===== config.mk =====
export PLATFORM = ihp-sg13g2
export DESIGN_NAME = timer_set_ctrl
export DESIGN_NICKNAME = d
export VERILOG_FILES = /design/src/rtl/timer_set_ctrl.sv
export SDC_FILE = /design/constraint.sdc
export NUM_CORES = 1
export LEC_CHECK = 0
export BUFFER_PORTS_ARGS = -buffer_cell sg13g2_buf_2
export CORE_UTILIZATION = 40
export CTS_CLUSTER_SIZE = 6
export DETAILED_ROUTE_END_ITERATION = 10
export GPL_TIMING_DRIVEN = 0
export PLACE_DENSITY = 0.6
export SLEW_MARGIN = 5
export SYNTH_ARGS = -nofsm -noshare
export SYNTH_HDL_FRONTEND = slang
export SYNTH_SLANG_ARGS = --single-unit

===== constraint.sdc =====
create_clock -name clk -period 2.2 [get_ports clk]
set_input_delay 0.33 -clock clk [delete_from_list [all_inputs] [get_ports clk]]
set_output_delay 0.33 -clock clk [all_outputs]
set_load 0.01 [all_outputs]

===== src/rtl/timer_set_ctrl.sv =====
// timer_set_ctrl: seconds prescaler and hour/minute setting sequencer for seven_seg_timer
// Ports: clk, reset (sync, active-high); btn_mode/btn_inc/btn_cancel one-cycle button pulses;
//   cur_hour/cur_min live timer value; sec_tick one-cycle advance pulse; load/load_hour/load_min
//   commit strobe and value; blink_hour/blink_min digit blanking; mode = 0 RUN, 1 SET_HOUR, 2 SET_MIN, 3 COMMIT
module timer_set_ctrl #(
   parameter int CLK_DIV   = 2,
   parameter int BLINK_DIV = 4
) (
   input  logic       clk,
   input  logic       reset,
   input  logic       btn_mode,
   input  logic       btn_inc,
   input  logic       btn_cancel,
   input  logic [4:0] cur_hour,
   input  logic [5:0] cur_min,
   output logic       sec_tick,
   output logic       load,
   output logic [4:0] load_hour,
   output logic [5:0] load_min,
   output logic       blink_hour,
   output logic       blink_min,
   output logic [1:0] mode
);
   localparam int PW = CLK_DIV > 1 ? $clog2(CLK_DIV) : 1;
   localparam int BW = BLINK_DIV > 1 ? $clog2(BLINK_DIV) : 1;
   typedef enum logic [1:0] {RUN, SET_HOUR, SET_MIN, COMMIT} state_t;
   state_t        state_q, state_d;
   logic [PW-1:0] presc_q, presc_d;
   logic [BW-1:0] bcnt_q, bcnt_d;
   logic [4:0]    sh_hour_q, sh_hour_d, load_hour_q, load_hour_d;
   logic [5:0]    sh_min_q, sh_min_d, load_min_q, load_min_d;
   logic          phase_q, phase_d, tick_q, tick_d, load_q, load_d;
   logic          blink_hour_q, blink_hour_d, blink_min_q, blink_min_d;
   logic          p_wrap, b_wrap, in_set;
   assign p_wrap = presc_q == PW'(CLK_DIV - 1);
   assign b_wrap = bcnt_q == BW'(BLINK_DIV - 1);
   always_comb begin
      state_d   = state_q;
      sh_hour_d = sh_hour_q;
      sh_min_d  = sh_min_q;
      presc_d   = '0;
      tick_d    = 1'b0;
      case (state_q)
         RUN:
            if (btn_mode) begin
               state_d   = SET_HOUR;
               sh_hour_d = cur_hour > 5'd23 ? '0 : cur_hour;
               sh_min_d  = cur_min > 6'd59 ? '0 : cur_min;
            end else begin
               presc_d = p_wrap ? '0 : presc_q + 1'b1;
               tick_d  = p_wrap;
            end
         SET_HOUR:
            if (btn_cancel) state_d = RUN;
            else if (btn_mode) state_d = SET_MIN;
            else if (btn_inc) sh_hour_d = sh_hour_q == 5'd23 ? '0 : sh_hour_q + 5'd1;
         SET_MIN:
            if (btn_cancel) state_d = RUN;
            else if (btn_mode) state_d = COMMIT;
            else if (btn_inc) sh_min_d = sh_min_q == 6'd59 ? '0 : sh_min_q + 6'd1;
         default: state_d = RUN;
      endcase
      // blink timing restarts from phase 0 on any state change
      in_set       = (state_q == SET_HOUR || state_q == SET_MIN) && state_d == state_q;
      bcnt_d       = in_set && !b_wrap ? bcnt_q + 1'b1 : '0;
      phase_d      = in_set && (phase_q ^ b_wrap);
      load_d       = state_d == COMMIT;
      load_hour_d  = load_d ? sh_hour_d : load_hour_q;
      load_min_d   = load_d ? sh_min_d : load_min_q;
      blink_hour_d = state_d == SET_HOUR && phase_d;
      blink_min_d  = state_d == SET_MIN && phase_d;
   end
   always_ff @(posedge clk) begin
      if (reset) begin
         state_q      <= RUN;
         presc_q      <= '0;
         bcnt_q       <= '0;
         phase_q      <= 1'b0;
         sh_hour_q    <= '0;
         sh_min_q     <= '0;
         tick_q       <= 1'b0;
         load_q       <= 1'b0;
         load_hour_q  <= '0;
         load_min_q   <= '0;
         blink_hour_q <= 1'b0;
         blink_min_q  <= 1'b0;
      end else begin
         state_q      <= state_d;
         presc_q      <= presc_d;
         bcnt_q       <= bcnt_d;
         phase_q      <= phase_d;
         sh_hour_q    <= sh_hour_d;
         sh_min_q     <= sh_min_d;
         tick_q       <= tick_d;
         load_q       <= load_d;
         load_hour_q  <= load_hour_d;
         load_min_q   <= load_min_d;
         blink_hour_q <= blink_hour_d;
         blink_min_q  <= blink_min_d;
      end
   end
   assign sec_tick   = tick_q;
   assign load       = load_q;
   assign load_hour  = load_hour_q;
   assign load_min   = load_min_q;
   assign blink_hour = blink_hour_q;
   assign blink_min  = blink_min_q;
   assign mode       = state_q;
endmodule


===== ihp-sg13g2_excerpts/config.mk =====
# Some lines of ihp-sg13g2/config.mk
# A value set with ?= is a default, which the design's own settings replace.
export DONT_USE_CELLS += \
sg13g2_lgcp_1 \
sg13g2_sighold \
sg13g2_slgcp_1 \
sg13g2_dfrbp_2
export IO_PLACER_V ?= Metal2
export IO_PLACER_H ?= Metal3
export CORE_MARGIN ?= 17.5
export PLACE_DENSITY ?= 0.65
export MIN_ROUTING_LAYER    ?= Metal2
export MAX_ROUTING_LAYER    ?= Metal5

===== ihp-sg13g2_excerpts/tech.lef =====
# Some lines of ihp-sg13g2/lef/sg13g2_tech.lef
LAYER Metal1
  TYPE ROUTING ;
  DIRECTION HORIZONTAL ;
  PITCH 0.42 ;
  WIDTH 0.16 ;
END Metal1
LAYER Metal2
  TYPE ROUTING ;
  DIRECTION VERTICAL ;
  PITCH 0.48 ;
  WIDTH 0.20 ;
END Metal2
LAYER Metal3
  TYPE ROUTING ;
  DIRECTION HORIZONTAL ;
  PITCH 0.42 ;
  WIDTH 0.20 ;
END Metal3
LAYER Metal4
  TYPE ROUTING ;
  DIRECTION VERTICAL ;
  PITCH 0.48 ;
  WIDTH 0.20 ;
END Metal4
LAYER Metal5
  TYPE ROUTING ;
  DIRECTION HORIZONTAL ;
  PITCH 0.42 ;
  WIDTH 0.20 ;
END Metal5
# Some lines of ihp-sg13g2/lef/sg13g2_stdcell.lef
SITE CoreSite
  CLASS CORE ;
  SIZE 0.48 BY 3.78 ;
END CoreSite

===== ihp-sg13g2_excerpts/setRC.tcl =====
# Some lines of ihp-sg13g2/setRC.tcl
# Resistance in kohm and capacitance in pF, per um of wire. Final timing uses extracted values instead.
set_layer_rc -layer Metal2 -resistance 2.53519E-03 -capacitance 1.69121E-04
set_layer_rc -layer Metal3 -resistance 1.54329E-03 -capacitance 1.82832E-04
set_layer_rc -layer Metal4 -resistance 6.31424E-04 -capacitance 1.66454E-04
set_layer_rc -layer Metal5 -resistance 6.84051E-04 -capacitance 8.57431E-05
set_wire_rc -signal -resistance 2.07259E-03 -capacitance 1.73072E-04
set_wire_rc -clock -resistance 2.48603E-03 -capacitance 1.44812E-04

===== ihp-sg13g2_excerpts/cells.lib =====
/* Excerpt of the cell library that the flow read, with its values unchanged. It holds, for a
   selection of cell families, the type with the most instances after synthesis of run 1. Some cells
   of the worst setup path after synthesis of run 1 are included. Some of that path's arcs have
   their delay table, with only the index points near the path's slews and loads. Where several
   tables fit an arc's edges, the slowest sets its delay; tables that set no delay on this path are
   left out. Other cells, attributes and tables are omitted. */
/* ihp-sg13g2/lib/sg13g2_stdcell_typ_1p20V_25C.lib */
library (sg13g2_stdcell_typ_1p20V_25C) {
  delay_model : table_lookup;
  capacitive_load_unit (1,pf);
  leakage_power_unit : "1pW";
  time_unit : "1ns";
  voltage_unit : "1V";
  nom_temperature : 25;
  nom_voltage : 1.2;
  operating_conditions (sg13g2_stdcell_typ_1p20V_25C) {
    process : 1;
    temperature : 25;
    voltage : 1.2;
  }
  lu_table_template (TIMING_DELAY_7x7ds1) {
    variable_1 : input_net_transition;
    variable_2 : total_output_net_capacitance;
  }
  cell (sg13g2_a21o_1) {
    area : 12.7008;
    pin (X) {
      direction : "output";
      function : "((A1*A2)+B1)";
      max_capacitance : 0.3;
      timing () {
        related_pin : "A2";
        timing_sense : positive_unate;
        timing_type : combinational;
        when : "!B1";
        cell_fall (TIMING_DELAY_7x7ds1) {
          index_1 ("0.0186, 0.0966");
          index_2 ("0.001, 0.0234, 0.039");
          values ( \
            "0.100553, 0.165033, 0.201213", \
            "0.131804, 0.196942, 0.23306" \
          );
        }
      }
    }
    pin (A1) {
      direction : "input";
      capacitance : 0.00271758;
    }
    pin (A2) {
      direction : "input";
      capacitance : 0.00280734;
    }
    pin (B1) {
      direction : "input";
      capacitance : 0.00263163;
    }
  }
  cell (sg13g2_a21oi_1) {
    area : 9.072;
    cell_leakage_power : 114.477;
    pin (Y) {
      direction : "output";
      function : "!((A1*A2)+B1)";
      max_capacitance : 0.3;
    }
    pin (A1) {
      direction : "input";
      capacitance : 0.00301392;
    }
    pin (A2) {
      direction : "input";
      capacitance : 0.00304949;
    }
    pin (B1) {
      direction : "input";
      capacitance : 0.00287829;
    }
  }
  cell (sg13g2_dfrbpq_1) {
    area : 48.9888;
    cell_leakage_power : 510.516;
    pin (Q) {
      direction : "output";
      function : "IQ";
      max_capacitance : 0.3;
    }
    pin (CLK) {
      direction : "input";
      capacitance : 0.00276968;
    }
    pin (D) {
      direction : "input";
      capacitance : 0.00141962;
    }
    pin (RESET_B) {
      direction : "input";
      capacitance : 0.00508666;
    }
    ff (IQ,IQN) {
      clear : "RESET_B'";
      clocked_on : "CLK";
      next_state : "D";
    }
  }
  cell (sg13g2_nand2_1) {
    area : 7.2576;
    cell_leakage_power : 81.2456;
    pin (Y) {
      direction : "output";
      function : "!(A*B)";
      max_capacitance : 0.3;
    }
    pin (A) {
      direction : "input";
      capacitance : 0.00288593;
    }
    pin (B) {
      direction : "input";
      capacitance : 0.00297812;
    }
  }
  cell (sg13g2_nand4_1) {
    area : 10.8864;
    pin (Y) {
      direction : "output";
      function : "!(A*B*C*D)";
      max_capacitance : 0.3;
      timing () {
        related_pin : "D";
        timing_sense : negative_unate;
        timing_type : combinational;
        cell_fall (TIMING_DELAY_7x7ds1) {
          index_1 ("0.0966, 0.174, 0.3294");
          index_2 ("0.001, 0.0234");
          values ( \
            "0.108794, 0.289985", \
            "0.1265, 0.313436", \
            "0.15249, 0.354015" \
          );
        }
      }
    }
    pin (A) {
      direction : "input";
      capacitance : 0.00287103;
    }
    pin (B) {
      direction : "input";
      capacitance : 0.00301034;
    }
    pin (C) {
      direction : "input";
      capacitance : 0.00302907;
    }
    pin (D) {
      direction : "input";
      capacitance : 0.00299934;
    }
  }
  cell (sg13g2_nor2_1) {
    area : 7.2576;
    cell_leakage_power : 82.9235;
    pin (Y) {
      direction : "output";
      function : "!(A+B)";
      max_capacitance : 0.3;
    }
    pin (A) {
      direction : "input";
      capacitance : 0.00304068;
    }
    pin (B) {
      direction : "input";
      capacitance : 0.00291906;
    }
  }
  cell (sg13g2_nor2_2) {
    area : 10.8864;
    pin (Y) {
      direction : "output";
      function : "!(A+B)";
      max_capacitance : 0.3;
      timing () {
        related_pin : "A";
        timing_sense : negative_unate;
        timing_type : combinational;
        cell_rise (TIMING_DELAY_7x7ds1) {
          index_1 ("0.0186, 0.0966");
          index_2 ("0.0234, 0.039");
          values ( \
            "0.106203, 0.15156", \
            "0.136898, 0.183051" \
          );
        }
      }
    }
    pin (A) {
      direction : "input";
      capacitance : 0.00580332;
    }
    pin (B) {
      direction : "input";
      capacitance : 0.00560432;
    }
  }
  cell (sg13g2_o21ai_1) {
    area : 9.072;
    cell_leakage_power : 126.64;
    pin (Y) {
      direction : "output";
      function : "!((A1+A2)*B1)";
      max_capacitance : 0.3;
      timing () {
        related_pin : "B1";
        timing_sense : negative_unate;
        timing_type : combinational;
        when : "(!A1 * A2)";
        cell_rise (TIMING_DELAY_7x7ds1) {
          index_1 ("0.0186, 0.0966");
          index_2 ("0.001, 0.0234");
          values ( \
            "0.0262113, 0.103863", \
            "0.049992, 0.147256" \
          );
        }
      }
    }
    pin (A1) {
      direction : "input";
      capacitance : 0.00337155;
    }
    pin (A2) {
      direction : "input";
      capacitance : 0.0033406;
    }
    pin (B1) {
      direction : "input";
      capacitance : 0.00320963;
    }
  }
  cell (sg13g2_or4_1) {
    area : 14.5152;
    pin (X) {
      direction : "output";
      function : "(A+B+C+D)";
      max_capacitance : 0.3;
      timing () {
        related_pin : "D";
        timing_sense : positive_unate;
        timing_type : combinational;
        cell_fall (TIMING_DELAY_7x7ds1) {
          index_1 ("0.174, 0.3294");
          index_2 ("0.001, 0.0234, 0.039");
          values ( \
            "0.190548, 0.278023, 0.319844", \
            "0.228767, 0.317814, 0.359922" \
          );
        }
      }
    }
    pin (A) {
      direction : "input";
      capacitance : 0.00258785;
    }
    pin (B) {
      direction : "input";
      capacitance : 0.00249715;
    }
    pin (C) {
      direction : "input";
      capacitance : 0.00246439;
    }
    pin (D) {
      direction : "input";
      capacitance : 0.00238229;
    }
  }
}

======== Word level (Yosys, flattened, before mapping) ========
Index checks and enable logic that the tools add are counted.
storage, ports and cells
  bits in latches ......................... 0
  memory bits (read-only) ................. 0
  register bits after elaboration ......... 32
  output and inout bits ................... 17
  bits in writable memories ............... 0
  memories ................................ 0
  input bits .............................. 16
  logic and storage cells ................. 61
cells by class
  multiplexer cells ....................... 20
  add/sub/neg operators ................... 4
  bitwise gates (word level) .............. 3
  shifts and indexed selects .............. 0
  multipliers ............................. 0
  divide/modulo/power cells ............... 0
  magnitude comparators ................... 2
  equal/unequal tests ..................... 9
  reduce and logical (&&, ||, !) cells .... 11
operators with widths
  kind                                                                    number
  6-bit two-way mux                                                       6
  5-bit two-way mux                                                       6
  6-bit one-hot mux with 2 select lines                                   1
  2-bit two-way mux                                                       5
  5-bit one-hot mux with 2 select lines                                   1
  2-bit equality test (second input constant)                             4
  6-bit by 1-bit adder with 6-bit output (second input constant)          1
  6-bit equality test (second input constant)                             1
  6-bit greater-than comparator (second input constant)                   1
  2-bit one-hot mux with 3 select lines                                   1
  5-bit by 1-bit adder with 5-bit output (second input constant)          1
  5-bit equality test (second input constant)                             1
  5-bit greater-than comparator (second input constant)                   1
  1-bit logical AND                                                       5
  2-bit by 1-bit equality test with 1-bit output (second input constant)  2
  4-bit OR reduction                                                      1
  3-bit OR reduction                                                      1
  2-bit by 1-bit adder with 2-bit output (second input constant)          1
  2-bit equality test                                                     1
  2-bit zero test                                                         1
  1-bit inverter                                                          2
  2-bit OR reduction                                                      1
  1-bit adder (second input constant)                                     1
  1-bit zero test                                                         1
  other kinds (2)                                                         2

======== Logic depth before layout (Yosys ltp) ========
Gate-level depths: netlist of run 1.
  depth after elaboration ................. 8
  depth in mapped cells ................... 7
  mapped depth without buffers ............ 5

======== Least setup slack after synthesis of run 1 ========
Ideal clock, no wire load.
  path type ............................... in2reg
  start ................................... input btn_cancel
  end ..................................... register sh_min_q[4]
  buffers on the path ..................... 0
  setup time .............................. 0.129 ns
  arrival time ............................ 1.043 ns
  setup slack ............................. 1.028 ns
  stages .................................. 5
  data required time ...................... 2.071 ns
  cells stage by stage .................... nor2_2 > nand4_1 > or4_1 > a21o_1 > o21ai_1
between the ends
  word-level cells in the longest chain between the ends .. 2
RTL lines
  element                                line  text
  start, declared                        13    input logic btn_cancel,
  6-bit two-way mux                      58    if (btn_cancel) state_d = RUN;
  6-bit one-hot mux with 2 select lines  43    case (state_q)
  end signal, assigned                   93    sh_min_q <= sh_min_d;
  end, declared                          31    logic [5:0] sh_min_q, sh_min_d, load_min_q, load_min_d;
Every way passes these cells.
A chain may end at the register's enable or synchronous reset.

======== Worst setup path after layout of run 1 ========
  start ................................... input btn_mode
  end ..................................... register load_hour_q[3] (netlist: load_hour[3])
between the ends
  word-level cells in the longest chain between the ends .. 4
  elaborated cells on any way between the ends .. 11
  those cells by class .................... eq/ne (1); mux (10)
RTL lines
  element                                line    text
  start, declared                        11      input logic btn_mode,
  2-bit two-way mux (on tied branches)   59, 55
  2-bit two-way mux (on tied branches)   58, 54
  2-bit one-hot mux with 3 select lines  43
  2-bit equality test                    67      load_d = state_d == COMMIT;
  end signal, assigned                   96      load_hour_q <= load_hour_d;
  end, declared                          30      logic [4:0] sh_hour_q, sh_hour_d, load_hour_q, load_hour_d;
Parallel ways exist; a longest one is shown, timed or not.

======== Cells and area after synthesis of run 1, for the excerpt's cell types ========
instances and area
  cell                           number  total area (µm²)
  dfrbpq_1                       32      1567.6
  nor2_1                         30      217.7
  a21oi_1                        18      163.3
  o21ai_1                        18      163.3
  nand2_1                        16      116.1
  nand4_1                        2       21.8
  or4_1                          1       14.5
  a21o_1                         1       12.7
  nor2_2                         1       10.9
  types not in the excerpt (22)  71      747.2
  all cells                      190     3035.2

======== Cell delays on the worst setup path before layout of run 1 ========
Ideal clock, no wire load.
start of the path
  path type ............................... in2reg
  input arrival ........................... 0.3300 ns
arc by arc
  cell     pins     edges         input transition (ns)  load capacitance (pF)  arc delay (ns)
  nor2_2   A to Y   fall to rise  0.0000                 0.0303                 0.1189
  nand4_1  D to Y   rise to fall  0.1400                 0.0158                 0.2409
  or4_1    D to X   fall to fall  0.2087                 0.0028                 0.2060
  a21o_1   A2 to X  fall to fall  0.0440                 0.0031                 0.1168
  o21ai_1  B1 to Y  fall to rise  0.0284                 0.0014                 0.0307
at the end point
  arrival time ............................ 1.0433 ns
  data required time ...................... 2.0712 ns
  setup slack ............................. 1.0279 ns

==> results of run 1 <==
-- state kept, by name, summed over array words and instances, names as in the netlist, 2 cells and up --
name       flops
mode           2
load_min       6
bcnt_q         2
load_hour      5
sh_min_q       6
sh_hour_q      5
-- stage by stage --
step / hold WS, ps / setup slack (ps) / instance area (um^2)
2_1_floorplan: 225 / 1030 / 3260
3_3_place_gp: 233 / 758 / 3550
3_5_place_dp: 235 / 584 / 3620
4_1_cts: 247 / 815 / 3750
5_1_grt: 254 / 728 / 3750
6_report: 243 / 806 / 3750
-- power by group --
part	internal, mW	switching (mW)
Clock	0.149	0.135
Combinational	0.0342	0.0519
Sequential	0.806	0.0106
-- layout by cell type, fill, tap and decap left out, drive strengths merged, types with 8 or more instances in the layout --
cell and n:
buf 57, dfrbpq 32, tiehi 32, nor2 31, o21ai 18, a21oi 18, nand2 16, a22oi 9
inv 8, nand3 8, and2 8
-- routing by layer --
metal,share of wire,GRT usage
Metal2,0.54,0.154
Metal3,0.43,0.0926
Metal4,0.027,0
Metal5,0.0012,0
-- final cells by class --
cell class | count | area [um^2]
plain buffers | 7 | 83.5
clock buffers | 9 | 131
fillers | 427 | 3440
inverters | 8 | 43.5
multi-input cells | 142 | 1330
flip-flops and latches | 32 | 1570
tie cells | 32 | 232
repair buffers | 41 | 356
-- worst max path at each step --
stage               start  depth (start not counted)      endpoint
2_1_floorplan  btn_cancel                          5   sh_min_q[4]
3_3_place_gp   btn_cancel                          6   sh_min_q[4]
3_5_place_dp     btn_mode                          7   load_min[0]
4_1_cts          btn_mode                          9  load_hour[3]
5_1_grt          btn_mode                          7   load_min[0]
6_report         btn_mode                          9  load_hour[3]
-- kinds of logic after synthesis --
kind of cell / after synthesis / share of synthesized area
flip-flops: 32 / 0.516
XOR/XNOR: 3 / 0.0143
multiplexers: 4 / 0.0245
buffers and inverters: 15 / 0.0418
other: 1 / 0.00239
AND/OR/NAND/NOR: 87 / 0.247
AO/OA/AOI/OAI: 48 / 0.154
==> run summary, run 1 <==
Outcome: completed
Synthesis-to-finish area growth: 23.4%
Top cells by area, synth: dfrbpq_1 (52%), nor2_1 (7.2%), a21oi_1 (5.4%), o21ai_1 (5.4%), nand2_1 (3.8%)
FF-to-FF End: load_hour[3]
Routed WL per cell: 22.3 um
Final setup violation count: 0
Crit start category: input port
Skew final: 6.07 ps
Reg clk slew, reported paths: 40 ps
First-pass GRT wire length: 9370 um
Register area share after synthesis: 0.516
Top cell type by total area after synthesis: dfrbpq_1
Cts hold-fix bufs: 0
Die area: 0.0149 mm^2
Cell family contributing the most delay on the critical path: buffers and inverters
Vias: 1500
Routed Antenna Nets: 0
CP Data Arrival Time: 1480 ps
Mean Syn Cell Area: 16.0 um^2
TritonCTS clock tree: built
Final hold violation count: 0
Die height: 122 um
Worst-path fanout max: 8
Layout Utilization: 0.521
Top_reg_cell synth: dfrbpq_1
Hold endpoint: p_wrap
Flops & latches, synth: 32
Vias in the first global route: 1543
Min-Delay Path Depth: 1
Gate Count Post-Synth: 190
Reg2Reg Setup Slack: 840 ps
Diode count: 0
I/O Buffers: 32
WL Metal4: 166 um
RePlAce Congestion: 0.472
Largest net degree at the start of global routing: 9
Yosys Warn Count: 1
Netlist cell types: 31
Actual slew at the worst max-slew pin: 406 ps
Period utilization: 0.634
Tmin final: 1390 ps
CP Capture Type: register
Worst path max stage delay: 200 ps
Most frequent cell after synthesis: dfrbpq_1
Worst R2R Start: mode[1]
Yosys top cell area share: 0.516
Slew HR: 0.838
Critical Path RT: 2290 ps
Power per cell area: 317 mW/mm^2
Core area: 0.00719 mm^2
Fmax: 0.717 GHz
Worst skew pair latency: 220 ps
DRT Pass-1 Iters: 4
DR iter-0 viols: 130
Hold Startpoint: p_wrap
MaxCap Viol Count: 0
PostCTS Resize Cnt: 0
Leakage: 228 nW
Max-fanout violation count: 0
Clk buf depth: 2
Worst path cell trace: buf_2 -> buf_4 -> buf_1 -> inv_1 -> nor3_1 -> buf_2 -> buf_1 -> nand2_1 -> a21oi_1
Mapped Area: 0.00304 mm^2
Total gr overflow: 0
Gr usage total: 0.0599
Clock buffer count from CTS: 9
Root buffer cell: buf_4
Post CTS Setup Buffer Count: 0
Routed length on Metal2: 3260 um
Antenna violations before repair: 0
Overall power: 1.19 mW
Crit Path Category: in2reg
Final Slew Violations: 0
Worst path buffer plus inverter count: 6
Worst min path class: reg2reg
Slowest CP cell: nor3_1
Routed vias/inst: 5.54
DRC Markers: 0
Max IR drop VDD: 1930 uV
H-tree level count: 3
R2R cell count: 8
Placed cell count: 262
Final TNS setup: 0 ps
HPWL Detailed: 4770 um
# Taps: 0
Post-layout net count: 289
Drt total wl: 6050 um
Chip width: 122 um
Unrepaired setup endpoints after global routing: no
Post-route non-filler standard cell count: 271
Commonest cells in the synthesized netlist: dfrbpq_1 (32), nor2_1 (30), a21oi_1 (18), o21ai_1 (18), nand2_1 (16)
I/O pin cnt: 33
Starting Density: 0.422
Std-Cell Rows: 22
Share of post-route cells with drive strength above 1: 0.185
Metal3 Wirelength: 2620 um
Sink Count: 32
(Power assumes the default switching activity.)
==> inputs of run 2 (changes only) <==
--- a/config.mk
+++ b/config.mk
@@ -10,7 +10,7 @@
 export CTS_CLUSTER_SIZE = 6
 export DETAILED_ROUTE_END_ITERATION = 10
 export GPL_TIMING_DRIVEN = 0
-export PLACE_DENSITY = 0.6
+export PLACE_DENSITY = 0.63
 export SLEW_MARGIN = 5
 export SYNTH_ARGS = -nofsm -noshare
 export SYNTH_HDL_FRONTEND = slang
==> constraint.sdc (replaced) <==
create_clock -name clk -period 1.21 [get_ports clk]
set_input_delay 0.1815 -clock clk [delete_from_list [all_inputs] [get_ports clk]]
set_output_delay 0.1815 -clock clk [all_outputs]
set_load 0.01 [all_outputs]
==> run summary, run 2 (synthesis gave the netlist of run 1 again) <==
Core area: 0.00719 mm^2 (unchanged)
Std-Cell Rows: 22 (unchanged)
Vias: 1517 (was 1500)
Commonest non-fill, non-tap cell in the layout: buf_2 (unchanged)
Vias in the first global route: 1566 (was 1543)
DP Worst Slack: -197 ps (was 584 ps)
Die area: 0.0149 mm^2 (unchanged)
Clk pwr share: 0.233 (was 0.239)
Chip width: 122 um (unchanged)
DRC Markers: 0 (unchanged)
First-pass GRT wire length: 9240 um (was 9370 um)
Tmin final: 1130 ps
Final Slew Violations: 0 (unchanged)
P_int: 1.81 mW (was 0.989 mW)
Gr usage total: 0.0590 (was 0.0599)
Diode count: 0 (unchanged)
Outcome: completed (unchanged)
Reg clk slew, reported paths: 40 ps (about the same)
# Taps: 0 (unchanged)
Synthesis-to-finish area growth: 28.5% (was 23.4%)
Max-fanout violation count: 0 (unchanged)
CP Capture Type: register (unchanged)
Die height: 122 um (unchanged)
Clock buffer count from CTS: 9 (unchanged)
Cts hold-fix bufs: 0 (unchanged)
Worst-path fanout max: 8 (unchanged)
FILL cells: 445 (was 427)
Post-layout net count: 300 (was 289)
I/O pin cnt: 33 (unchanged)
Largest net degree at the start of global routing: 9 (unchanged)
Critical Path RT: 1310 ps (was 2290 ps)
Clk buf depth: 2 (unchanged)
CP Data Arrival Time: 1230 ps (was 1480 ps)
Slew HR: 0.897 (was 0.838)
Period utilization: 0.934
TritonCTS clock tree: built (unchanged)
HPWL Detailed: 4510 um (was 4770 um)
Unrepaired setup endpoints after global routing: no (unchanged)
Crit start category: register (was input port)
Sink Count: 32 (unchanged)
Final hold violation count: 0 (unchanged)
Power per cell area: 554 mW/mm^2 (was 317 mW/mm^2)
DR iter-0 viols: 119 (was 130)
Sw power: 0.351 mW (was 0.197 mW)
Overall power: 2.16 mW (was 1.19 mW)
MaxCap Viol Count: 0 (unchanged)
I/O Buffers: 32 (unchanged)
Final setup violation count: 0 (unchanged)
H-tree level count: 3 (unchanged)
Leakage: 216 nW (was 228 nW)
Worst skew pair latency: 220 ps (about the same)
Root buffer cell: buf_4 (unchanged)
Routed vias/inst: 5.38 (was 5.54)
Actual slew at the worst max-slew pin: 257 ps (was 406 ps)
Sequential power share: 0.687 (was 0.688)
Total gr overflow: 0 (unchanged)
RePlAce Congestion: 0.466 (was 0.472)
Routed Antenna Nets: 0 (unchanged)
Crit Path Category: reg2reg (was in2reg)
DRT Pass-1 Iters: 4 (unchanged)
Fmax: 0.885 GHz
Most frequent cells in the layout: buf_2 (38), dfrbpq_1 (32), tiehi (32) (was buf_2 (33), dfrbpq_1 (32), tiehi (32))
Final WS setup: 80.1 ps (was 806 ps)
Sw Share: 0.162 (was 0.166)
Power share of the combinational group: 0.080 (was 0.073)
Routed WL per cell: 21.0 um (was 22.3 um)
Antenna violations before repair: 0 (unchanged)
Share of post-route cells with drive strength above 1: 0.234 (was 0.185)
Starting Density: 0.422 (unchanged)
Skew final: 2.58 ps (was 6.07 ps)
Max IR drop VDD: 4760 uV (was 1930 uV)
Drt total wl: 5910 um (was 6050 um)
Worst min path class: in2reg (was reg2reg)
-- run 2: cell count changes in the layout (fill, tap and decap cells not counted) --
cell and delta:
nand2_1 -1, nor2_1 -3, nand2_2 +1, buf_1 +1
buf_2 +5, nor3_1 -2, buf_4 +5, nor3_2 +2
nor2_2 +3
-- run 2: cell type report --
class,instances,area [um^2],share of cell area
flip-flops and latches,32,1570,0.402
multi-input cells,142,1360,0.349
repair buffers,52,477,0.122
tie cells,32,232,0.0595
clock buffers,9,131,0.0335
plain buffers,7,87.1,0.0223
inverters,8,43.5,0.0112
-- run 2: final timing paths --
check                   start            to  slack (ps)  depth (start not counted)
setup reg to reg      mode[1]  load_hour[4]          80                          8
setup / recovery      mode[1]  load_hour[4]          80                          8
hold reg to reg        p_wrap        p_wrap         240                          1
hold / removal    cur_hour[2]  sh_hour_q[2]         160                          3
-- run 2: routing by layer --
metal / GRT usage / wire [um] / vias up
Metal3: 0.0968 / 2600 / 21
Metal5: 0 / 17 / -
Metal4: 0 / 99 / 3
Metal1: - / - / 843
Metal2: 0.144 / 3190 / 650
-- run 2: per-stage QoR --
stage	cells	area (um^2)	hold WS, ps	util	TNS (ps)
after floorplan	221	3260	225	-	0
after global placement	253	3550	233	0.494	-263
after detailed placement	262	3620	239	0.503	-2640
after CTS	274	3790	140	0.528	0
after global routing	282	3900	126	0.543	0
final	282	3900	157	0.543	0
-- run 2: power groups by stage --
| stage | clock network, mW | registers (mW) | logic, mW |
|---|---|---|---|
| after floorplan | 0 | 1.49 | 0.0966 |
| after global placement | 0 | 1.50 | 0.147 |
| after detailed placement | 0 | 1.50 | 0.154 |
| after CTS | 0.535 | 1.48 | 0.160 |
| after global routing | 0.581 | 1.49 | 0.192 |
| final | 0.504 | 1.48 | 0.172 |
-- run 2: timing repair --
item	CTS	global route
endpoints found under the setup margin	19	17
pin swaps	0	4
endpoints found under the hold margin	0	0
setup buffers	3	8
resized for setup	5	12
-- run 2: critical path, cell delays in order, from the launching register on --
cell and delay [ps]:
dfrbpq_1 200, buf_2 100, buf_4 120, nand2_1 90
nor3_2 110, buf_2 120, buf_4 120, o21ai_1 70
a21oi_1 70
==> inputs of run 3 (changes only) <==
==> constraint.sdc (replaced) <==
create_clock -name clk -period 1.21 [get_ports clk]
set_input_delay 0.0605 -clock clk [delete_from_list [all_inputs] [get_ports clk]]
set_output_delay 0.0605 -clock clk [all_outputs]
set_load 0.01 [all_outputs]
==> run summary, run 3 (synthesis gave the netlist of run 1 again) <==
Crit Path Category: reg2reg (unchanged)
HPWL Detailed: 4510 um (unchanged)
RePlAce Congestion: 0.466 (unchanged)
Outcome: completed (unchanged)
Grt Metal3 use: 0.0968 (unchanged)
Cts hold-fix bufs: 0 (unchanged)
Skew final: 3.28 ps (was 2.58 ps)
Std-Cell Rows: 22 (unchanged)
Commonest non-fill, non-tap cell in the layout: buf_2 (unchanged)
Max IR drop VDD: 2780 uV (was 4760 uV)
Vias in the first global route: 1566 (unchanged)
Final Slew Violations: 0 (unchanged)
Clock buffer count from CTS: 9 (unchanged)
Gr usage total: 0.0590 (unchanged)
I/O pin cnt: 33 (unchanged)
Fmax: 0.889 GHz (was 0.885 GHz)
# Taps: 0 (unchanged)
Routed WL per cell: 20.9 um (was 21.0 um)
Power per cell area: 554 mW/mm^2 (about the same)
CP Data Arrival Time: 1220 ps (was 1230 ps)
Die height: 122 um (unchanged)
GR peak layer: Metal2 (unchanged)
Sink Count: 32 (unchanged)
Largest net degree at the start of global routing: 9 (unchanged)
Worst-path fanout max: 8 (unchanged)
Antenna violations before repair: 0 (unchanged)
Leakage: 216 nW (about the same)
Actual slew at the worst max-slew pin: 294 ps (was 257 ps)
Vias: 1503 (was 1517)
Total gr overflow: 0 (unchanged)
First-pass GRT wire length: 9240 um (unchanged)
I/O Buffers: 32 (unchanged)
Synthesis-to-finish area growth: 28.6% (was 28.5%)
Routed Antenna Nets: 0 (unchanged)
Starting Density: 0.422 (unchanged)
H-tree level count: 3 (unchanged)
GRT Metal4 Usage: 0 (unchanged)
Slew HR: 0.883 (was 0.897)
Overall power: 2.16 mW (about the same)
DR iter-0 viols: 110 (was 119)
Final setup violation count: 0 (unchanged)
Drt total wl: 5900 um (was 5910 um)
MaxCap Viol Count: 0 (unchanged)
Diode count: 0 (unchanged)
Unrepaired setup endpoints after global routing: no (unchanged)
DRC Markers: 0 (unchanged)
Chip width: 122 um (unchanged)
Root buffer cell: buf_4 (unchanged)
Clk buf depth: 2 (unchanged)
Post-layout net count: 301 (was 300)
Worst skew pair latency: 220 ps (about the same)
Tmin final: 1120 ps (was 1130 ps)
Worst min path class: in2reg (unchanged)
Metal2 global-route usage: 0.144 (unchanged)
CP Capture Type: register (unchanged)
TritonCTS clock tree: built (unchanged)
Core area: 0.00719 mm^2 (unchanged)
Final hold violation count: 0 (unchanged)
Crit start category: register (unchanged)
Critical Path RT: 1310 ps (about the same)
Die area: 0.0149 mm^2 (unchanged)
Share of post-route cells with drive strength above 1: 0.237 (was 0.234)
Layout Utilization: 0.543 (about the same)
Final TNS setup: 0 ps (unchanged)
Most frequent cells in the layout: buf_2 (40), dfrbpq_1 (32), tiehi (32) (was buf_2 (38), dfrbpq_1 (32), tiehi (32))
Period utilization: 0.930 (was 0.934)
Routed vias/inst: 5.31 (was 5.38)
DRT Pass-1 Iters: 4 (unchanged)
Max-fanout violation count: 0 (unchanged)
Reg clk slew, reported paths: 40 ps (about the same)
## run 3: cell count changes in the layout (fill, tap and decap cells not counted), sizes merged
cell,change
buf,+1
## run 3: worst max-delay path: stages, from the launching register on
cell      delay, ps
dfrbpq_1        200
buf_2           100
buf_4           120
nand2_1          90
nor3_2          110
buf_2           120
buf_4           120
o21ai_1          70
a21oi_1          70
## run 3: layout make-up
type | instances | area, um^2
Timing Repair Buffer | 53 | 481
Sequential cell | 32 | 1570
Tie cell | 32 | 232
Multi-Input combinational cell | 142 | 1360
Buffer | 7 | 87.1
Clock buffer | 9 | 131
Fill cell | 445 | 3280
Inverter | 8 | 43.5
## run 3: layer usage
metal	share of wire	routed length, um
Metal5	0	0
Metal4	0.029	171
Metal3	0.44	2600
Metal2	0.53	3130
## run 3: final timing paths
| path | depth (start not counted) | slack (ps) | start | to |
|---|---|---|---|---|
| hold / removal | 3 | 30 | cur_hour[2] | sh_hour_q[2] |
| setup reg to reg | 8 | 90 | mode[1] | load_hour[4] |
| hold reg to reg | 1 | 240 | p_wrap | p_wrap |
| setup / recovery | 8 | 90 | mode[1] | load_hour[4] |
## run 3: repair_timing
action	in CTS	in global routing
gates resized for setup	5	12
setup endpoints to repair	19	16
pin swaps	0	2
setup buffers	3	9
## run 3: metrics by stage
stage	hold WS [ps]	area, um^2	worst slack (ps)	instances
3_3_place_gp	233	3550	36.9	253
5_1_grt	4.93	3900	9.40	283
2_1_floorplan	119	3260	197	221
3_5_place_dp	239	3620	-170	262
6_report	33.3	3900	85.0	283
4_1_cts	19.1	3790	0.681	274
## run 3: power by group
part	internal, mW	switching (mW)	total, mW
clock	0.271	0.235	0.506
sequential	1.47	0.0185	1.48
combinational	0.0747	0.0991	0.174
